### config.mk
export PLATFORM = asap7
export DESIGN_NAME = sipo_frame_controller
export DESIGN_NICKNAME = d
export VERILOG_FILES = /design/src/rtl/sipo_pkg.sv /design/src/rtl/sipo_shift_core.sv /design/src/rtl/sipo_frame_controller.sv
export SDC_FILE = /design/constraint.sdc
export NUM_CORES = 1
export LEC_CHECK = 0
export BUFFER_PORTS_ARGS = -buffer_cell BUFx2_ASAP7_75t_R
export CORE_ASPECT_RATIO = 0.6
export CORE_MARGIN = 0.75
export CORE_UTILIZATION = 50
export CORNER = TC
export CTS_CLUSTER_SIZE = 28
export DETAILED_ROUTE_END_ITERATION = 6
export GPL_ROUTABILITY_DRIVEN = 0
export PLACE_DENSITY = 0.75
export SLEW_MARGIN = 20
export SYNTH_ARGS = -nofsm -noshare
export SYNTH_HDL_FRONTEND = slang
export SYNTH_HIERARCHICAL = 1
export SYNTH_MINIMUM_KEEP_SIZE = 0
export SYNTH_SLANG_ARGS = --single-unit
### constraint.sdc
# times in ps, capacitances in fF
create_clock -name clk -period 350 [get_ports clk]
set_input_delay 17.5 -clock clk [delete_from_list [all_inputs] [get_ports clk]]
set_output_delay 17.5 -clock clk [all_outputs]
set_load 0.5 [all_outputs]
### src/rtl/sipo_pkg.sv
// Shared definitions for the serial-in/parallel-out frame controller:
// FSM state encoding and the default word width.
package sipo_pkg;

  localparam int DEFAULT_WIDTH = 32;

  typedef enum logic {
    IDLE  = 1'b0,
    SHIFT = 1'b1
  } state_t;

endpackage

### src/rtl/sipo_shift_core.sv
// Shift register datapath: clear wins over enable; dir=1 shifts left (new bit
// into LSB), dir=0 shifts right (new bit into MSB).
module sipo_shift_core
  import sipo_pkg::*;
#(
  parameter int WIDTH = DEFAULT_WIDTH
) (
  input  logic             clk,
  input  logic             rst,
  input  logic             en,
  input  logic             clr,
  input  logic             dir,
  input  logic             data_in,
  output logic [WIDTH-1:0] word
);

  always_ff @(posedge clk or posedge rst) begin
    if (rst) begin
      word <= '0;
    end else if (clr) begin
      word <= '0;
    end else if (en) begin
      word <= dir ? {word[WIDTH-2:0], data_in} : {data_in, word[WIDTH-1:1]};
    end
  end

endmodule

### src/rtl/sipo_frame_controller.sv
// Serial-to-parallel frame controller: IDLE/SHIFT FSM, bit counter and a
// valid/ready output register with sticky overrun on dropped words.
module sipo_frame_controller
  import sipo_pkg::*;
#(
  parameter int WIDTH = DEFAULT_WIDTH
) (
  input  logic                     clk,
  input  logic                     rst,
  input  logic                     start,
  input  logic                     stop,
  input  logic                     dir,
  input  logic                     data_in,
  input  logic                     bit_valid,
  output logic [WIDTH-1:0]         out_data,
  output logic                     out_valid,
  input  logic                     out_ready,
  output logic                     busy,
  output logic [$clog2(WIDTH)-1:0] bit_cnt,
  output logic                     overrun,
  input  logic                     clear_err
);

  localparam int CW = $clog2(WIDTH);

  // Output handshake: a word moves when out_valid & out_ready on a rising
  // edge; out_data is held while out_valid=1 and out_ready=0.

  state_t           state, state_nxt;
  logic             dir_q;
  logic [WIDTH-1:0] word;
  logic [WIDTH-1:0] full_word;
  logic             restart;
  logic             take_bit;
  logic             word_done;
  logic             accept_word;

  assign busy     = (state == SHIFT);
  assign restart  = start & ~stop;
  // start/stop on the same cycle as bit_valid discard the bit.
  assign take_bit = busy & bit_valid & ~stop & ~start;
  assign word_done = take_bit & (bit_cnt == CW'(WIDTH - 1));
  // The completing bit is folded in here; the core itself is cleared.
  assign full_word = dir_q ? {word[WIDTH-2:0], data_in} : {data_in, word[WIDTH-1:1]};
  assign accept_word = word_done & (~out_valid | out_ready);

  sipo_shift_core #(.WIDTH(WIDTH)) u_core (
    .clk     (clk),
    .rst     (rst),
    .en      (take_bit & ~word_done),
    .clr     (stop | start | word_done),
    .dir     (dir_q),
    .data_in (data_in),
    .word    (word)
  );

  always_ff @(posedge clk or posedge rst) begin
    if (rst) begin
      state <= IDLE;
    end else begin
      state <= state_nxt;
    end
  end

  always_comb begin
    state_nxt = state;
    case (state)
      IDLE:    if (restart) state_nxt = SHIFT;
      SHIFT:   if (stop)    state_nxt = IDLE;
      default: state_nxt = IDLE;
    endcase
  end

  always_ff @(posedge clk or posedge rst) begin
    if (rst) begin
      bit_cnt <= '0;
      dir_q   <= 1'b1;
    end else begin
      if (stop | start | word_done) begin
        bit_cnt <= '0;
      end else if (take_bit) begin
        bit_cnt <= bit_cnt + CW'(1);
      end
      if (restart) begin
        dir_q <= dir;
      end
    end
  end

  always_ff @(posedge clk or posedge rst) begin
    if (rst) begin
      out_data  <= '0;
      out_valid <= 1'b0;
      overrun   <= 1'b0;
    end else begin
      if (accept_word) begin
        out_data  <= full_word;
        out_valid <= 1'b1;
      end else if (out_valid & out_ready) begin
        out_valid <= 1'b0;
      end
      // A drop on the same edge as clear_err leaves overrun set.
      if (word_done & ~accept_word) begin
        overrun <= 1'b1;
      end else if (clear_err) begin
        overrun <= 1'b0;
      end
    end
  end

endmodule

### asap7_excerpts/config.mk
# Excerpt of asap7/config.mk
# The design's config.mk overrides what is set with ?=.
export DONT_USE_CELLS          = *x1p*_ASAP7* *xp*_ASAP7*
export DONT_USE_CELLS          += SDF* ICG*
export IO_PLACER_H             ?= M4
export IO_PLACER_V             ?= M5
export PLACE_DENSITY ?= 0.60
export MIN_ROUTING_LAYER       ?= M2
export MIN_CLK_ROUTING_LAYER   ?= M4
export MAX_ROUTING_LAYER       ?= M7
### asap7_excerpts/tech.lef
# Excerpt of asap7/lef/asap7_tech_1x_201209.lef
LAYER M2
  TYPE ROUTING ;
  DIRECTION HORIZONTAL ;
  WIDTH 0.018 ;
  PITCH 0.045 0.036 ;
END M2
LAYER M3
  TYPE ROUTING ;
  DIRECTION VERTICAL ;
  PITCH 0.036 ;
  WIDTH 0.018 ;
END M3
LAYER M4
  TYPE ROUTING ;
  DIRECTION HORIZONTAL ;
  PITCH 0.048 ;
  WIDTH 0.024 ;
END M4
LAYER M5
  TYPE ROUTING ;
  DIRECTION VERTICAL ;
  PITCH 0.048 ;
  WIDTH 0.024 ;
END M5
LAYER M6
  TYPE ROUTING ;
  DIRECTION HORIZONTAL ;
  PITCH 0.064 ;
  WIDTH 0.032 ;
END M6
LAYER M7
  TYPE ROUTING ;
  DIRECTION VERTICAL ;
  PITCH 0.064 ;
  WIDTH 0.032 ;
  TYPE ROUTING ;
  DIRECTION VERTICAL ;
END M7
# Excerpt of asap7/lef/asap7sc7p5t_28_R_1x_220121a.lef
SITE asap7sc7p5t
  CLASS CORE ;
  SIZE 0.054 BY 0.270 ;
END asap7sc7p5t
### asap7_excerpts/setRC.tcl
# Excerpt of asap7/setRC.tcl
# kohm/um and fF/um, for estimates until the routed wires are extracted.
set_layer_rc -layer M2 -resistance 4.62311E-02 -capacitance 1.84542E-01
set_layer_rc -layer M3 -resistance 3.63251E-02 -capacitance 1.53955E-01
set_layer_rc -layer M4 -resistance 2.03083E-02 -capacitance 1.89434E-01
set_layer_rc -layer M5 -resistance 1.93005E-02 -capacitance 1.71593E-01
set_layer_rc -layer M6 -resistance 1.18619E-02 -capacitance 1.76146E-01
set_layer_rc -layer M7 -resistance 1.25311E-02 -capacitance 1.47030E-01
set_wire_rc -signal -resistance 3.23151E-02 -capacitance 1.73323E-01
set_wire_rc -clock -resistance 5.13971E-02 -capacitance 1.44549E-01
### asap7_excerpts/cells.lib
/* An excerpt, not the whole library; the values are those that the flow read. It holds, for a
   selection of cell families, the type with the most instances after synthesis of run 1. Some cells
   of the worst setup path after synthesis of run 1 are included. Some of that path's arcs have
   their delay table, with only the index points near the path's slews and loads. The other tables
   are samples, cut to their first index points. Units and nominal conditions, the same in each
   file, are given once. Other cells, attributes and tables are omitted. */
/* asap7/lib/NLDM/asap7sc7p5t_INVBUF_RVT_TT_nldm_220122.lib.gz */
library (asap7sc7p5t_INVBUF_RVT_TT_nldm_211120) {
  delay_model : table_lookup;
  capacitive_load_unit (1,ff);
  leakage_power_unit : "1pW";
  time_unit : "1ps";
  voltage_unit : "1V";
  nom_temperature : 25;
  nom_voltage : 0.7;
  operating_conditions (PVT_0P7V_25C) {
    process : 1;
    temperature : 25;
    voltage : 0.7;
  }
  lu_table_template (delay_template_7x7_x1) {
    variable_1 : input_net_transition;
    variable_2 : total_output_net_capacitance;
  }
  cell (BUFx3_ASAP7_75t_R) {
    area : 0.08748;
    pin (Y) {
      direction : output;
      function : "A";
      timing () {
        related_pin : "A";
        timing_sense : positive_unate;
        timing_type : combinational;
        cell_rise (delay_template_7x7_x1) {
          index_1 ("20, 40");
          index_2 ("5.76, 11.52");
          values ( \
            "26.961, 34.7612", \
            "32.3295, 40.228" \
          );
        }
      }
    }
    pin (A) {
      direction : input;
      capacitance : 0.62959;
      rise_capacitance : 0.62959;
      fall_capacitance : 0.629566;
    }
  }
  cell (INVx1_ASAP7_75t_R) {
    area : 0.04374;
    leakage_power () {
      value : 51.1588;
    }
    pin (Y) {
      direction : output;
      function : "!A";
      timing () {
        related_pin : "A";
        timing_sense : negative_unate;
        timing_type : combinational;
        cell_rise (delay_template_7x7_x1) {
          index_1 ("5, 10, 20");
          index_2 ("0.72, 1.44, 2.88");
          values ( \
            "6.90715, 9.84125, 15.5755", \
            "8.69936, 11.6159, 17.3129", \
            "11.5932, 15.2686, 21.1646" \
          );
        }
      }
    }
    pin (A) {
      direction : input;
      capacitance : 0.619928;
      rise_capacitance : 0.619928;
      fall_capacitance : 0.619647;
    }
  }
}
/* asap7/lib/NLDM/asap7sc7p5t_SEQ_RVT_TT_nldm_220123.lib */
library (asap7sc7p5t_SEQ_RVT_TT_nldm_220123) {
  lu_table_template (delay_template_7x7) {
    variable_1 : input_net_transition;
    variable_2 : total_output_net_capacitance;
  }
  power_lut_template (passive_power_template_7x1) {
    variable_1 : input_transition_time;
  }
  cell (DFFASRHQNx1_ASAP7_75t_R) {
    area : 0.37908;
    leakage_power () {
      value : 288.555;
    }
    pin (QN) {
      direction : output;
      function : "IQN";
      timing () {
        related_pin : "CLK";
        timing_sense : non_unate;
        timing_type : rising_edge;
        cell_fall (delay_template_7x7) {
          index_1 ("5, 10");
          index_2 ("1.44, 2.88, 5.76");
          values ( \
            "58.133, 67.2161, 80.6453", \
            "59.8579, 68.9454, 82.3745" \
          );
        }
      }
    }
    pin (CLK) {
      direction : input;
      capacitance : 0.462899;
      rise_capacitance : 0.462899;
      fall_capacitance : 0.461096;
      internal_power () {
        when : "(!D * !RESETN * !SETN * !QN)";
        rise_power (passive_power_template_7x1) {
          index_1 ("5, 10");
          values ( \
            "0.267014, 0.264108" \
          );
        }
      }
    }
    pin (D) {
      direction : input;
      capacitance : 0.561679;
      rise_capacitance : 0.561679;
      fall_capacitance : 0.558755;
    }
    pin (RESETN) {
      direction : input;
      capacitance : 0.73979;
      rise_capacitance : 0.73979;
      fall_capacitance : 0.737324;
    }
    pin (SETN) {
      direction : input;
      capacitance : 1.07945;
      rise_capacitance : 1.07724;
      fall_capacitance : 1.07945;
    }
    ff (IQN,IQNN) {
      clear : "!SETN";
      clocked_on : "CLK";
      next_state : "!D";
      preset : "!RESETN";
    }
  }
}
/* asap7/lib/NLDM/asap7sc7p5t_SIMPLE_RVT_TT_nldm_211120.lib.gz */
library (asap7sc7p5t_SIMPLE_RVT_TT_nldm_211120) {
  lu_table_template (delay_template_7x7_x1) {
    variable_1 : input_net_transition;
    variable_2 : total_output_net_capacitance;
  }
  power_lut_template (power_template_7x7_x1) {
    variable_1 : input_transition_time;
    variable_2 : total_output_net_capacitance;
  }
  cell (AND2x2_ASAP7_75t_R) {
    area : 0.08748;
    leakage_power () {
      value : 149.786;
    }
    pin (Y) {
      direction : output;
      function : "(A * B)";
      internal_power () {
        related_pin : "B";
        rise_power (power_template_7x7_x1) {
          index_1 ("5, 10");
          index_2 ("1.44, 2.88, 5.76");
          values ( \
            "0.175097, 0.183024, 0.191141", \
            "0.171715, 0.179555, 0.187858" \
          );
        }
      }
    }
    pin (A) {
      direction : input;
      capacitance : 0.483326;
      rise_capacitance : 0.483326;
      fall_capacitance : 0.470103;
    }
    pin (B) {
      direction : input;
      capacitance : 0.526322;
      rise_capacitance : 0.526025;
      fall_capacitance : 0.526322;
    }
  }
  cell (NAND2x1_ASAP7_75t_R) {
    area : 0.08748;
    pin (Y) {
      direction : output;
      function : "(!A) + (!B)";
      timing () {
        related_pin : "A";
        timing_sense : negative_unate;
        timing_type : combinational;
        cell_rise (delay_template_7x7_x1) {
          index_1 ("10, 20");
          index_2 ("0.72, 1.44, 2.88");
          values ( \
            "12.0925, 15.154, 20.9162", \
            "15.7507, 18.7545, 24.5881" \
          );
        }
      }
    }
    pin (A) {
      direction : input;
      capacitance : 0.990183;
      rise_capacitance : 0.990183;
      fall_capacitance : 0.953971;
    }
    pin (B) {
      direction : input;
      capacitance : 0.990331;
      rise_capacitance : 0.988843;
      fall_capacitance : 0.990331;
    }
  }
  cell (OR3x1_ASAP7_75t_R) {
    area : 0.08748;
    leakage_power () {
      value : 98.7865;
    }
    pin (Y) {
      direction : output;
      function : "(A) + (B) + (C)";
    }
    pin (A) {
      direction : input;
      capacitance : 0.591509;
      rise_capacitance : 0.591509;
      fall_capacitance : 0.589412;
    }
    pin (B) {
      direction : input;
      capacitance : 0.553062;
      rise_capacitance : 0.541743;
      fall_capacitance : 0.553062;
    }
    pin (C) {
      direction : input;
      capacitance : 0.553348;
      rise_capacitance : 0.540973;
      fall_capacitance : 0.553348;
    }
  }
}
### Cells and area after synthesis of run 1, for the excerpt's cell types

Cells by type
* INVx1: count 81, area 3.543 µm²
* DFFASRHQNx1: count 73, area 27.673 µm²
* AND2x2: count 69, area 6.036 µm²
* OR3x1: count 65, area 5.686 µm²
* BUFx3: count 7, area 0.612 µm²
* NAND2x1: count 3, area 0.262 µm²
* other types (20): count 178, area 18.065 µm²
* total: count 476, area 61.878 µm²

### Cell delays on the worst setup path before layout of run 1

No wires, ideal clock.

* path type: flip-flop to flip-flop
* clock arrival at the launching flip-flop: 0.0 ps

Arcs
* DFFASRHQNx1: arc CLK->QN, transitions rise->fall, input transition 0.0 ps, output load 4.61 fF, cell delay 73.6 ps, output arrival 73.6 ps
* OR4x1: arc C->Y, transitions fall->fall, input transition 49.2 ps, output load 1.58 fF, cell delay 49.0 ps, output arrival 122.6 ps
* OR5x1: arc E->Y, transitions fall->fall, input transition 20.5 ps, output load 1.20 fF, cell delay 51.5 ps, output arrival 174.1 ps
* BUFx6f: arc A->Y, transitions fall->fall, input transition 19.9 ps, output load 8.39 fF, cell delay 25.2 ps, output arrival 199.3 ps
* AND2x2: arc B->Y, transitions fall->fall, input transition 14.3 ps, output load 2.20 fF, cell delay 23.9 ps, output arrival 223.2 ps
* INVx1: arc A->Y, transitions fall->rise, input transition 12.5 ps, output load 2.76 fF, cell delay 17.8 ps, output arrival 241.0 ps
* INVx1: arc A->Y, transitions rise->fall, input transition 27.0 ps, output load 1.52 fF, cell delay 15.2 ps, output arrival 256.3 ps
* NAND2x1: arc A->Y, transitions fall->rise, input transition 16.7 ps, output load 1.89 fF, cell delay 19.4 ps, output arrival 275.6 ps
* BUFx3: arc A->Y, transitions rise->rise, input transition 24.5 ps, output load 10.96 fF, cell delay 35.2 ps, output arrival 310.9 ps
* OAI21x1: arc A2->Y, transitions rise->fall, input transition 36.1 ps, output load 0.56 fF, cell delay 12.9 ps, output arrival 323.7 ps

* arrival time: 323.7 ps
* required time: 341.6 ps
* path slack: 17.8 ps

==> run metrics, run 1 <==
outcome=complete, no violations; routing usage on M4=under 10%; most used cell, CP=INVx1; #FFs+latches synth=73; Syn. warnings=33; setup violators final=0; Max-cap violations=0; Hold Path Class=in -> reg; H-tree depth=3; IO Pins=49; largest incremental delay on the critical path=approximately 74 ps; routed length on M4=155 µm; CORE AREA=between 100 and 150 µm²; pin count of the biggest net entering global routing=36; M3 wire length=523 µm; global-route wire length before repair=1916 µm; Crit Path Category=reg -> reg; Layout area overhead=15.50%; CP endpoint kind=flip-flop; Sink Count=73; Max rail drop VDD=approximately 2.9 mV; vias in the first global route=4005; crit start category=flip-flop; DIE AREA=about 160 µm²; most common library cells after synthesis=INVx1, DFFASRHQNx1, AND2x2; clk buf depth=2; CP cell instances=OR4x1, OR5x1, AND2x2, INVx1, INVx1, NAND2x1, BUFx3, OAI21x1; Worst slew margin=between 40% and 50%; WL final=between 1000 and 1500 µm; Die Wd=15.86 µm; Synth area leader=DFFASRHQNx1; via count=roughly 4500; wl on M2=about 480 µm; Final Critical Period=between 300 and 400 ps; grt ovf=0; FP Rows=31; Synth cell types=26; Pwr Density=a little under 6000 nW/µm²; Setup TNS Final=0 ps; gr busiest metal=M2; Die Height=10.12 µm; root buffer cell=BUFx4; 1st-iter DRT viols=91; drt wl/cell=about 1.8 µm; ratio of cells with drive above 1 in the final layout=about a third; CP Max Fanout=16; IO Port Bufs=48; crit path DAT=~390 ps; async set or reset register ratio after synthesis=100.0%; CTS tree=done; max-slew violation count=0; Final ANT Viol Nets=0; Cell Area, Synth=61.88 µm²; fin util=59.67%; M3 Track Usage GR=approximately 17%; Tot Pwr=roughly 410 µW; gr usage total=under 10%; hpwl dp=846.7 µm; RSZ-0062 raised after global routing=no; most frequent cell after synthesis=INVx1; part of the Yosys area used for sequential elements=about 45%; final worst-path cycle share=~95%; Worst-path clk slew=approximately 24 ps; setup ws final=18.88 ps; Lkg Pwr=59.65 nW; DRC=0; CP max-delay cell=DFFASRHQNx1; Synth Instances=between 400 and 500; DP Worst Slack=about 30 ps; ranking of synthesized cells by area=DFFASRHQNx1, AND2x2, OR3x1, AO21x1, OAI21x1; fmax=approximately 3000 MHz; starting density of the core=between 50 and 60%; n_diodes=0; final hold vios=0; Nets=610; clock latency on the worst-skew pair=about 63 ps; first-pass detailed-route iteration total=2; Vias/cell=around 6.8; M2 track demand over resource=roughly a quarter; Least-Margin Pin Slew=187.0 ps; Top FF cell, synth=DFFASRHQNx1; CTS resizes=0; TritonCTS Buffers=9; FILL cells=about 660; Worst Path Required=between 400 and 500 ps; Clock Skews=between 4 and 5 ps; Syn Area/Cell=about 0.13 µm²; post-synth top area share=44.72%
## final timing paths
check | to | cells after the start | slack [ps] | from
max | u_core/word[10] | 8 | 19 | bit_cnt[1]
min | overrun | 5 | 7 | clear_err
max reg2reg | u_core/word[10] | 8 | 19 | bit_cnt[1]
min reg2reg | u_core/word[0] | 1 | 70 | u_core/word[0]
max in group asynchronous | out_data[10] | 4 | 234 | rst
min in group asynchronous | u_core/word[28] | 3 | 7 | rst
## stage by stage
stage / instance area (µm²) / hold slack [ps] / cells
after global placement: 68.70 / 30.24 / 641
after detailed placement: 68.70 / 29.66 / 641
final: 71.47 / 6.633 / 668
after CTS: 71.47 / 6.025 / 668
after global routing: 71.47 / 6.035 / 668
after floorplan: 64.98 / 12.11 / 547
## kinds of logic after synthesis
kind of cell / count (synthesis) / synth area share [%]
buffers and inverters: 113 / 10.82
other: 2 / 0.1414
xor gates and xnor gates: 2 / 0.5184
AOI/OAI and AO/OA: 138 / 22.69
DFF: 73 / 44.72
and+or+nand+nor: 148 / 21.11
## layout make-up
class	count	area [µm²]	share of cell area, %
Tie cell	73	3.193	4.468
Tap cell	62	1.808	2.530
Timing Repair Buffer	74	5.788	8.099
Multi-Input combinational cell	288	27.43	38.37
Clock inverter	2	0.1895	0.2652
Clock buffer	14	1.779	2.489
Inverter	82	3.616	5.059
Sequential cell	73	27.67	38.72
## sequential cells by signal, summed over array words and instances (netlist names)
name         count
bit_cnt          5
out_valid        1
u_core/word     32
busy             1
dir_q            1
out_data        32
overrun          1
## power breakdown
group          internal, mW  switching [mW]
clock network        0.0973          0.0886
registers             0.144         0.00228
logic                0.0349          0.0474
total                 0.276           0.138
## worst max-delay path, delay by kind of cell (launching register included)
kind                   cells  cell delay (ps)
AOI/OAI and AO/OA          1               16
and+or+nand+nor            4              153
DFF                        1               74
buffers and inverters      3               73
## metal layers
metal	vias up	part of all wire [%]
M7	-	0
M6	0	0
M5	0	2.0
M4	37	13
M3	322	44
M2	2472	40
M1	1712	-
## placed cells by master, fill, tap and decap left out, drive strengths merged, types with 2 or more instances in the layout
master,Yosys,final
BUF,31,88
INV,82,84
DFFASRHQN,73,73
TIEHI,2,73
AND2,69,69
OR3,65,65
AO21,64,64
OA21,34,34
OAI21,32,32
NOR2,4,4
NAND2,3,3
OA211,3,3
OR2,2,2
OR4,2,2
XNOR2,2,2
AND3,2,2
## repair_timing
item	4_1_cts	5_1_grt
hold buffers	11	0
hold endpoints to repair	41	0
setup buffers	0	0
(Power assumes the default switching activity.)
==> run 2: changes to the inputs <==
CORE_MARGIN = 1   (was 0.75)
==> run 2 against run 1 <==
  * Sequential cell count stayed put
  * Clock skew hardly changed
  * Non-clock buffer count shrank 1
  * Wire length hardly changed
  * Utilization is 0.061 points higher
  * Critical path depth stayed put
  * Hold slack got worse by 0.49 ps
  * Largest cell class unchanged
  * Highest routed layer unchanged
==> run metrics, run 2 (synthesis gave the netlist of run 1 again) <==
outcome=complete, no violations; reg2reg start=bit_cnt[0]; clock latency on the worst-skew pair=63 ps (about the same); drt wl/cell=1.772 µm (+0.23%); H-tree depth=3 (unchanged); FILL cells=671 (+2.0%); Max rail drop VDD=2.075 mV (-29%); Pwr Density=5902 nW/µm² (+1.7%); Sink Count=73 (unchanged); WL final=1182 µm (about the same); highest-count cells in the layout ignoring fill and taps=INVx1, DFFASRHQNx1, TIEHIx1; global-route wire length before repair=1949 µm (+1.7%); Setup TNS Final=0 ps (unchanged); max-slew violation count=0 (unchanged); Worst slew margin=43.34% (+1.8 points); R2R depth=8 (unchanged); Setup Fix Bufs, Post-CTS=0 (unchanged); crit start category=flip-flop; CP Max Fanout=30 (+14); final worst-path cycle share=95.48% (+0.88 points); post-route design area=71.54 µm² (+0.10%); Final ANT Viol Nets=0 (unchanged); fmax=2992 MHz (-0.92%); FP Rows=31 (unchanged); Crit Path Category=reg -> reg; Largest regs=out_data: 32 flops, u_core/word: 32 flops, bit_cnt: 5 flops; R2R Path End=u_core/word[10]; ratio of cells with drive above 1 in the final layout=33.72% (-0.11 points); placed cell count=640 (-0.16%); Die Wd=16.36 µm (+3.2%); CORE AREA=119.8 µm² (unchanged); starting density of the core=51.66% (unchanged); Least-Margin Pin Slew=181.3 ps (-5.672 ps); Max-cap violations=0 (unchanged); via count=4476 (-1.5%); clk buf depth=2 (unchanged); vias in the first global route=4122 (+2.9%); setup violators final=0 (unchanged); grt ovf=0 (unchanged); commonest non-fill, non-tap cell in the layout=INVx1; Vias/cell=6.711 (-1.3%); RSZ-0062 raised after global routing=no; crit path DAT=391 ps (+4 ps); n_diodes=0 (unchanged); Clock Skews=4.175 ps (-0.03042 ps); Tot Pwr=422.3 µW (+1.8%); DIE AREA=173.7 µm² (+8.3%); final hold vios=0 (unchanged); first-pass detailed-route iteration total=4 (+2); Lkg Pwr=59.75 nW (+0.17%); Hold Path Class=in -> async; Nets=609 (-0.16%); Worst Path Required=406 ps (about the same); Final Critical Period=334.2 ps (+3.064 ps); DRC=0 (unchanged); Worst-path clk slew=23 ps (about the same); worst reg-to-reg setup slack=16 ps (-3 ps); CP endpoint kind=flip-flop; Layout area overhead=15.62%; Final Instance Count excl. Fillers=667 (-0.15%); CTS tree=done; root buffer cell=BUFx4; TritonCTS Buffers=9 (unchanged); dpl cell area=68.67 µm² (about the same); hpwl dp=856.5 µm (+1.2%); 1st-iter DRT viols=96 (+5.5%); worst hold slack=6.141 ps (-0.4920 ps); gr usage total=8.612% (-0.81 points); Die Height=10.62 µm (+4.9%); pin count of the biggest net entering global routing=36 (unchanged); IO Port Bufs=48 (unchanged); IO Pins=49 (unchanged)
[run 2: cell count changes in the layout (fill, tap and decap cells not counted), sizes merged]
cell / before / now
BUF: 88 / 87
[run 2: power breakdown]
part | switching [mW] | internal (mW) | total [mW]
combinational | 0.0476 | 0.0353 | 0.0829
clock | 0.0873 | 0.106 | 0.193
sequential | 0.00230 | 0.144 | 0.146
[run 2: layer usage]
metal	wire [µm]	vias up	track usage [%]
M7	0	-	0
M1	-	1710	-
M2	495	2448	22.27
M5	25	0	1.870
M4	140	33	3.191
M3	520	285	15.12
M6	0	0	0
[run 2: repair_timing]
item | CTS | global route
hold buffers | 10 | 1
hold endpoints to repair | 40 | 1
gates resized for setup | 0 | 0
[run 2: how the worst max path moves through the flow]
stage                      end  slack [ps]        from  cells past startpoint
6_report       u_core/word[10]          16  bit_cnt[0]                      8
3_5_place_dp      out_data[31]          32  bit_cnt[0]                      6
3_3_place_gp   u_core/word[17]          39  bit_cnt[1]                      8
4_1_cts        u_core/word[15]          26  bit_cnt[0]                      8
5_1_grt        u_core/word[15]          12  bit_cnt[0]                      8
2_1_floorplan  u_core/word[28]          18  bit_cnt[2]                      9
[run 2: layout make-up]
class / instances / area [µm²] / share of cell area [%]
Inverter: 82 / 3.616 / 5.054
Tie cell: 73 / 3.193 / 4.463
Sequential cell: 73 / 27.67 / 38.68
Clock buffer: 14 / 1.910 / 2.670
Timing Repair Buffer: 73 / 5.759 / 8.050
Clock inverter: 2 / 0.1604 / 0.2242
Tap cell: 62 / 1.808 / 2.527
Multi-Input combinational cell: 288 / 27.43 / 38.33
[run 2: metrics by stage]
stage,setup slack [ps],util [%]
floorplan,17.84,-
finish,15.82,59.73
global placement,39.47,57.33
CTS,26.25,59.67
detailed placement,32.46,57.33
global route,12.44,59.73
[run 2: worst max-delay path, cell delays in order (launching register included)]
cell,delay (ps)
DFFASRHQNx1,75
OR4x1,48
OR5x1,56
AND2x2,29
INVx1,13
INVx1,13
NAND2x1,17
BUFx6f,37
OAI21x1,17
==> run 3: changes to the inputs <==
RECOVER_POWER = 50   (was default)
==> run 3 against run 2 <==
  * Die area unchanged
  * Worst setup slack worse by 0.94 ps
  * Register-to-register slack about the same
  * Critical path type unchanged
  * Cell area about the same
  * Sequential share of layout area about the same
==> run metrics, run 3 (synthesis gave the netlist of run 1 again) <==
outcome=complete, no violations; combinational group share of total power=19.6% (about the same); DRC=0 (unchanged); crit path DAT=392 ps (about the same); pin count of the biggest net entering global routing=36 (unchanged); highest-count cells in the layout ignoring fill and taps=INVx1, DFFASRHQNx1, TIEHIx1; clk buf depth=2 (unchanged); Final Instance Count excl. Fillers=667 (unchanged); fmax=2984 MHz (-0.28%); Vias/cell=6.756 (+0.67%); R2R Path End=u_core/word[10]; CP cell instances=OR4x1, OR5x1, AND2x2, INVx1, INVx1, NAND2x1, BUFx6f, OAI21x1; Crit Path Category=reg -> reg; Max rail drop VDD=2.071 mV (-0.18%); ratio of cells with drive above 1 in the final layout=33.72% (unchanged); M3 Track Usage GR=15.12% (unchanged); Worst slew margin=43.89% (+0.56 points); RSZ-0062 raised after global routing=no; Setup Fix Bufs, Post-CTS=0 (unchanged); Sink Count=73 (unchanged); Final ANT Viol Nets=0 (unchanged); grt ovf=0 (unchanged); final hold vios=0 (unchanged); H-tree depth=3 (unchanged); Die Height=10.62 µm (unchanged); max-slew violation count=0 (unchanged); root buffer cell=BUFx4; worst reg-to-reg setup slack=15 ps (about the same); first-pass detailed-route iteration total=4 (unchanged); placed cell count=640 (unchanged); routing usage on M4=3.191% (unchanged); DP Worst Slack=32.46 ps (unchanged); Clock Power Share=45.7% (about the same); M2 track demand over resource=22.27% (unchanged); largest incremental delay on the critical path=75 ps (about the same); R2R depth=8 (unchanged); drt wl/cell=1.778 µm (+0.34%); clock latency on the worst-skew pair=63 ps (about the same); Die Wd=16.36 µm (unchanged); Seq pwr share=34.7% (about the same); CTS tree=done; commonest non-fill, non-tap cell in the layout=INVx1; Largest regs=out_data: 32 flops, u_core/word: 32 flops, bit_cnt: 5 flops; wl on M2=491 µm (-0.81%); n_diodes=0 (unchanged); FP Rows=31 (unchanged); IO Pins=49 (unchanged); routed length on M4=147 µm (+5.0%); Least-Margin Pin Slew=179.5 ps (-1.782 ps); final worst-path cycle share=95.75% (+0.27 points); Layout area overhead=15.55% (about the same); 1st-iter DRT viols=101 (+5.2%); Setup TNS Final=0 ps (unchanged); Pwr Density=5901 nW/µm² (about the same); WL final=1186 µm (+0.34%); Hold Path Class=in -> async; Final Critical Period=335.1 ps (+0.9428 ps); sw frac=32.48% (about the same); most used cell, CP=INVx1; reg2reg start=bit_cnt[0]; hpwl dp=856.5 µm (unchanged); via count=4506 (+0.67%); CORE AREA=119.8 µm² (unchanged); CTS resizes=0 (unchanged); gr busiest metal=M2; DIE AREA=173.7 µm² (unchanged); starting density of the core=51.66% (unchanged); IO Port Bufs=48 (unchanged); worst hold slack=6.051 ps (-0.09064 ps); CP max-delay cell=DFFASRHQNx1; CP Max Fanout=30 (unchanged); M3 wire length=522 µm (+0.38%); TritonCTS Buffers=9 (unchanged); gr usage total=8.612% (unchanged); Max-cap violations=0 (unchanged); Lkg Pwr=59.65 nW (-0.17%); Clock Skews=4.109 ps (-0.06573 ps); setup ws final=14.88 ps (-0.9428 ps); Cell Int Power=284.8 µW (about the same); crit start category=flip-flop; vias in the first global route=4122 (unchanged); CP endpoint kind=flip-flop; Nets=609 (unchanged); global-route wire length before repair=1949 µm (unchanged); NetSw=137.0 µW (about the same); setup violators final=0 (unchanged); Worst Path Required=406 ps (about the same); Worst-path clk slew=23 ps (about the same)
==> run 3: cell count changes in the layout (fill, tap and decap cells not counted) <==
cell   before  now
BUFx2      59   62
BUFx3      10    7
==> run 3: critical path: cells and delay by family, from the launching register on <==
kind / cells / cell delay, ps
AOI/OAI and AO/OA: 1 / 17
buffers and inverters: 3 / 64
DFF: 1 / 75
and+or+nand+nor: 4 / 150
==> run 3: worst max-delay path by stage <==
| stage | startpoint | to | slack, ps | cells after the start |
|---|---|---|---|---|
| 2_1_floorplan | bit_cnt[2] | u_core/word[28] | 18 | 9 |
| 3_3_place_gp | bit_cnt[1] | u_core/word[17] | 39 | 8 |
| 3_5_place_dp | bit_cnt[0] | out_data[31] | 32 | 6 |
| 4_1_cts | bit_cnt[0] | u_core/word[15] | 26 | 8 |
| 5_1_grt | bit_cnt[0] | u_core/word[15] | 12 | 8 |
| 6_report | bit_cnt[0] | u_core/word[10] | 15 | 8 |
==> run 3: power by group through the flow <==
stage | sequential, mW | combinational [mW] | clock (mW)
after floorplan | 0.151 | 0.0716 | 0
after CTS | 0.146 | 0.0823 | 0.194
after global routing | 0.147 | 0.0873 | 0.202
after detailed placement | 0.151 | 0.0800 | 0
after global placement | 0.151 | 0.0791 | 0
final | 0.146 | 0.0827 | 0.193
==> run 3: what timing repair did <==
action                                  in CTS  in global routing
endpoints found under the setup margin       0                  0
hold buffers                                10                  1
endpoints found under the hold margin       40                  1
==> run 3: final cells by class <==
cell class / instances / area [µm²]
Tap cell: 62 / 1.808
Multi-Input combinational cell: 288 / 27.43
Clock inverter: 2 / 0.1604
Fill cell: 673 / 48.27
Timing Repair Buffer: 73 / 5.715
Clock buffer: 14 / 1.910
Inverter: 82 / 3.616
Sequential cell: 73 / 27.67
Tie cell: 73 / 3.193
==> run 3: metrics by stage <==
stage | power, mW | area [µm²] | util [%]
final | 0.4219 | 71.50 | 59.70
after floorplan | 0.2225 | 64.98 | -
after global routing | 0.4358 | 71.50 | 59.70
after CTS | 0.4227 | 71.47 | 59.67
after global placement | 0.2300 | 68.67 | 57.33
after detailed placement | 0.2311 | 68.67 | 57.33
==> run 3: per-layer routing <==
layer / part of all wire, % / vias up
M1: - / 1710
M2: 41 / 2461
M3: 44 / 304
M4: 12 / 31
M5: 2.1 / 0
M6: 0 / 0
M7: 0 / -
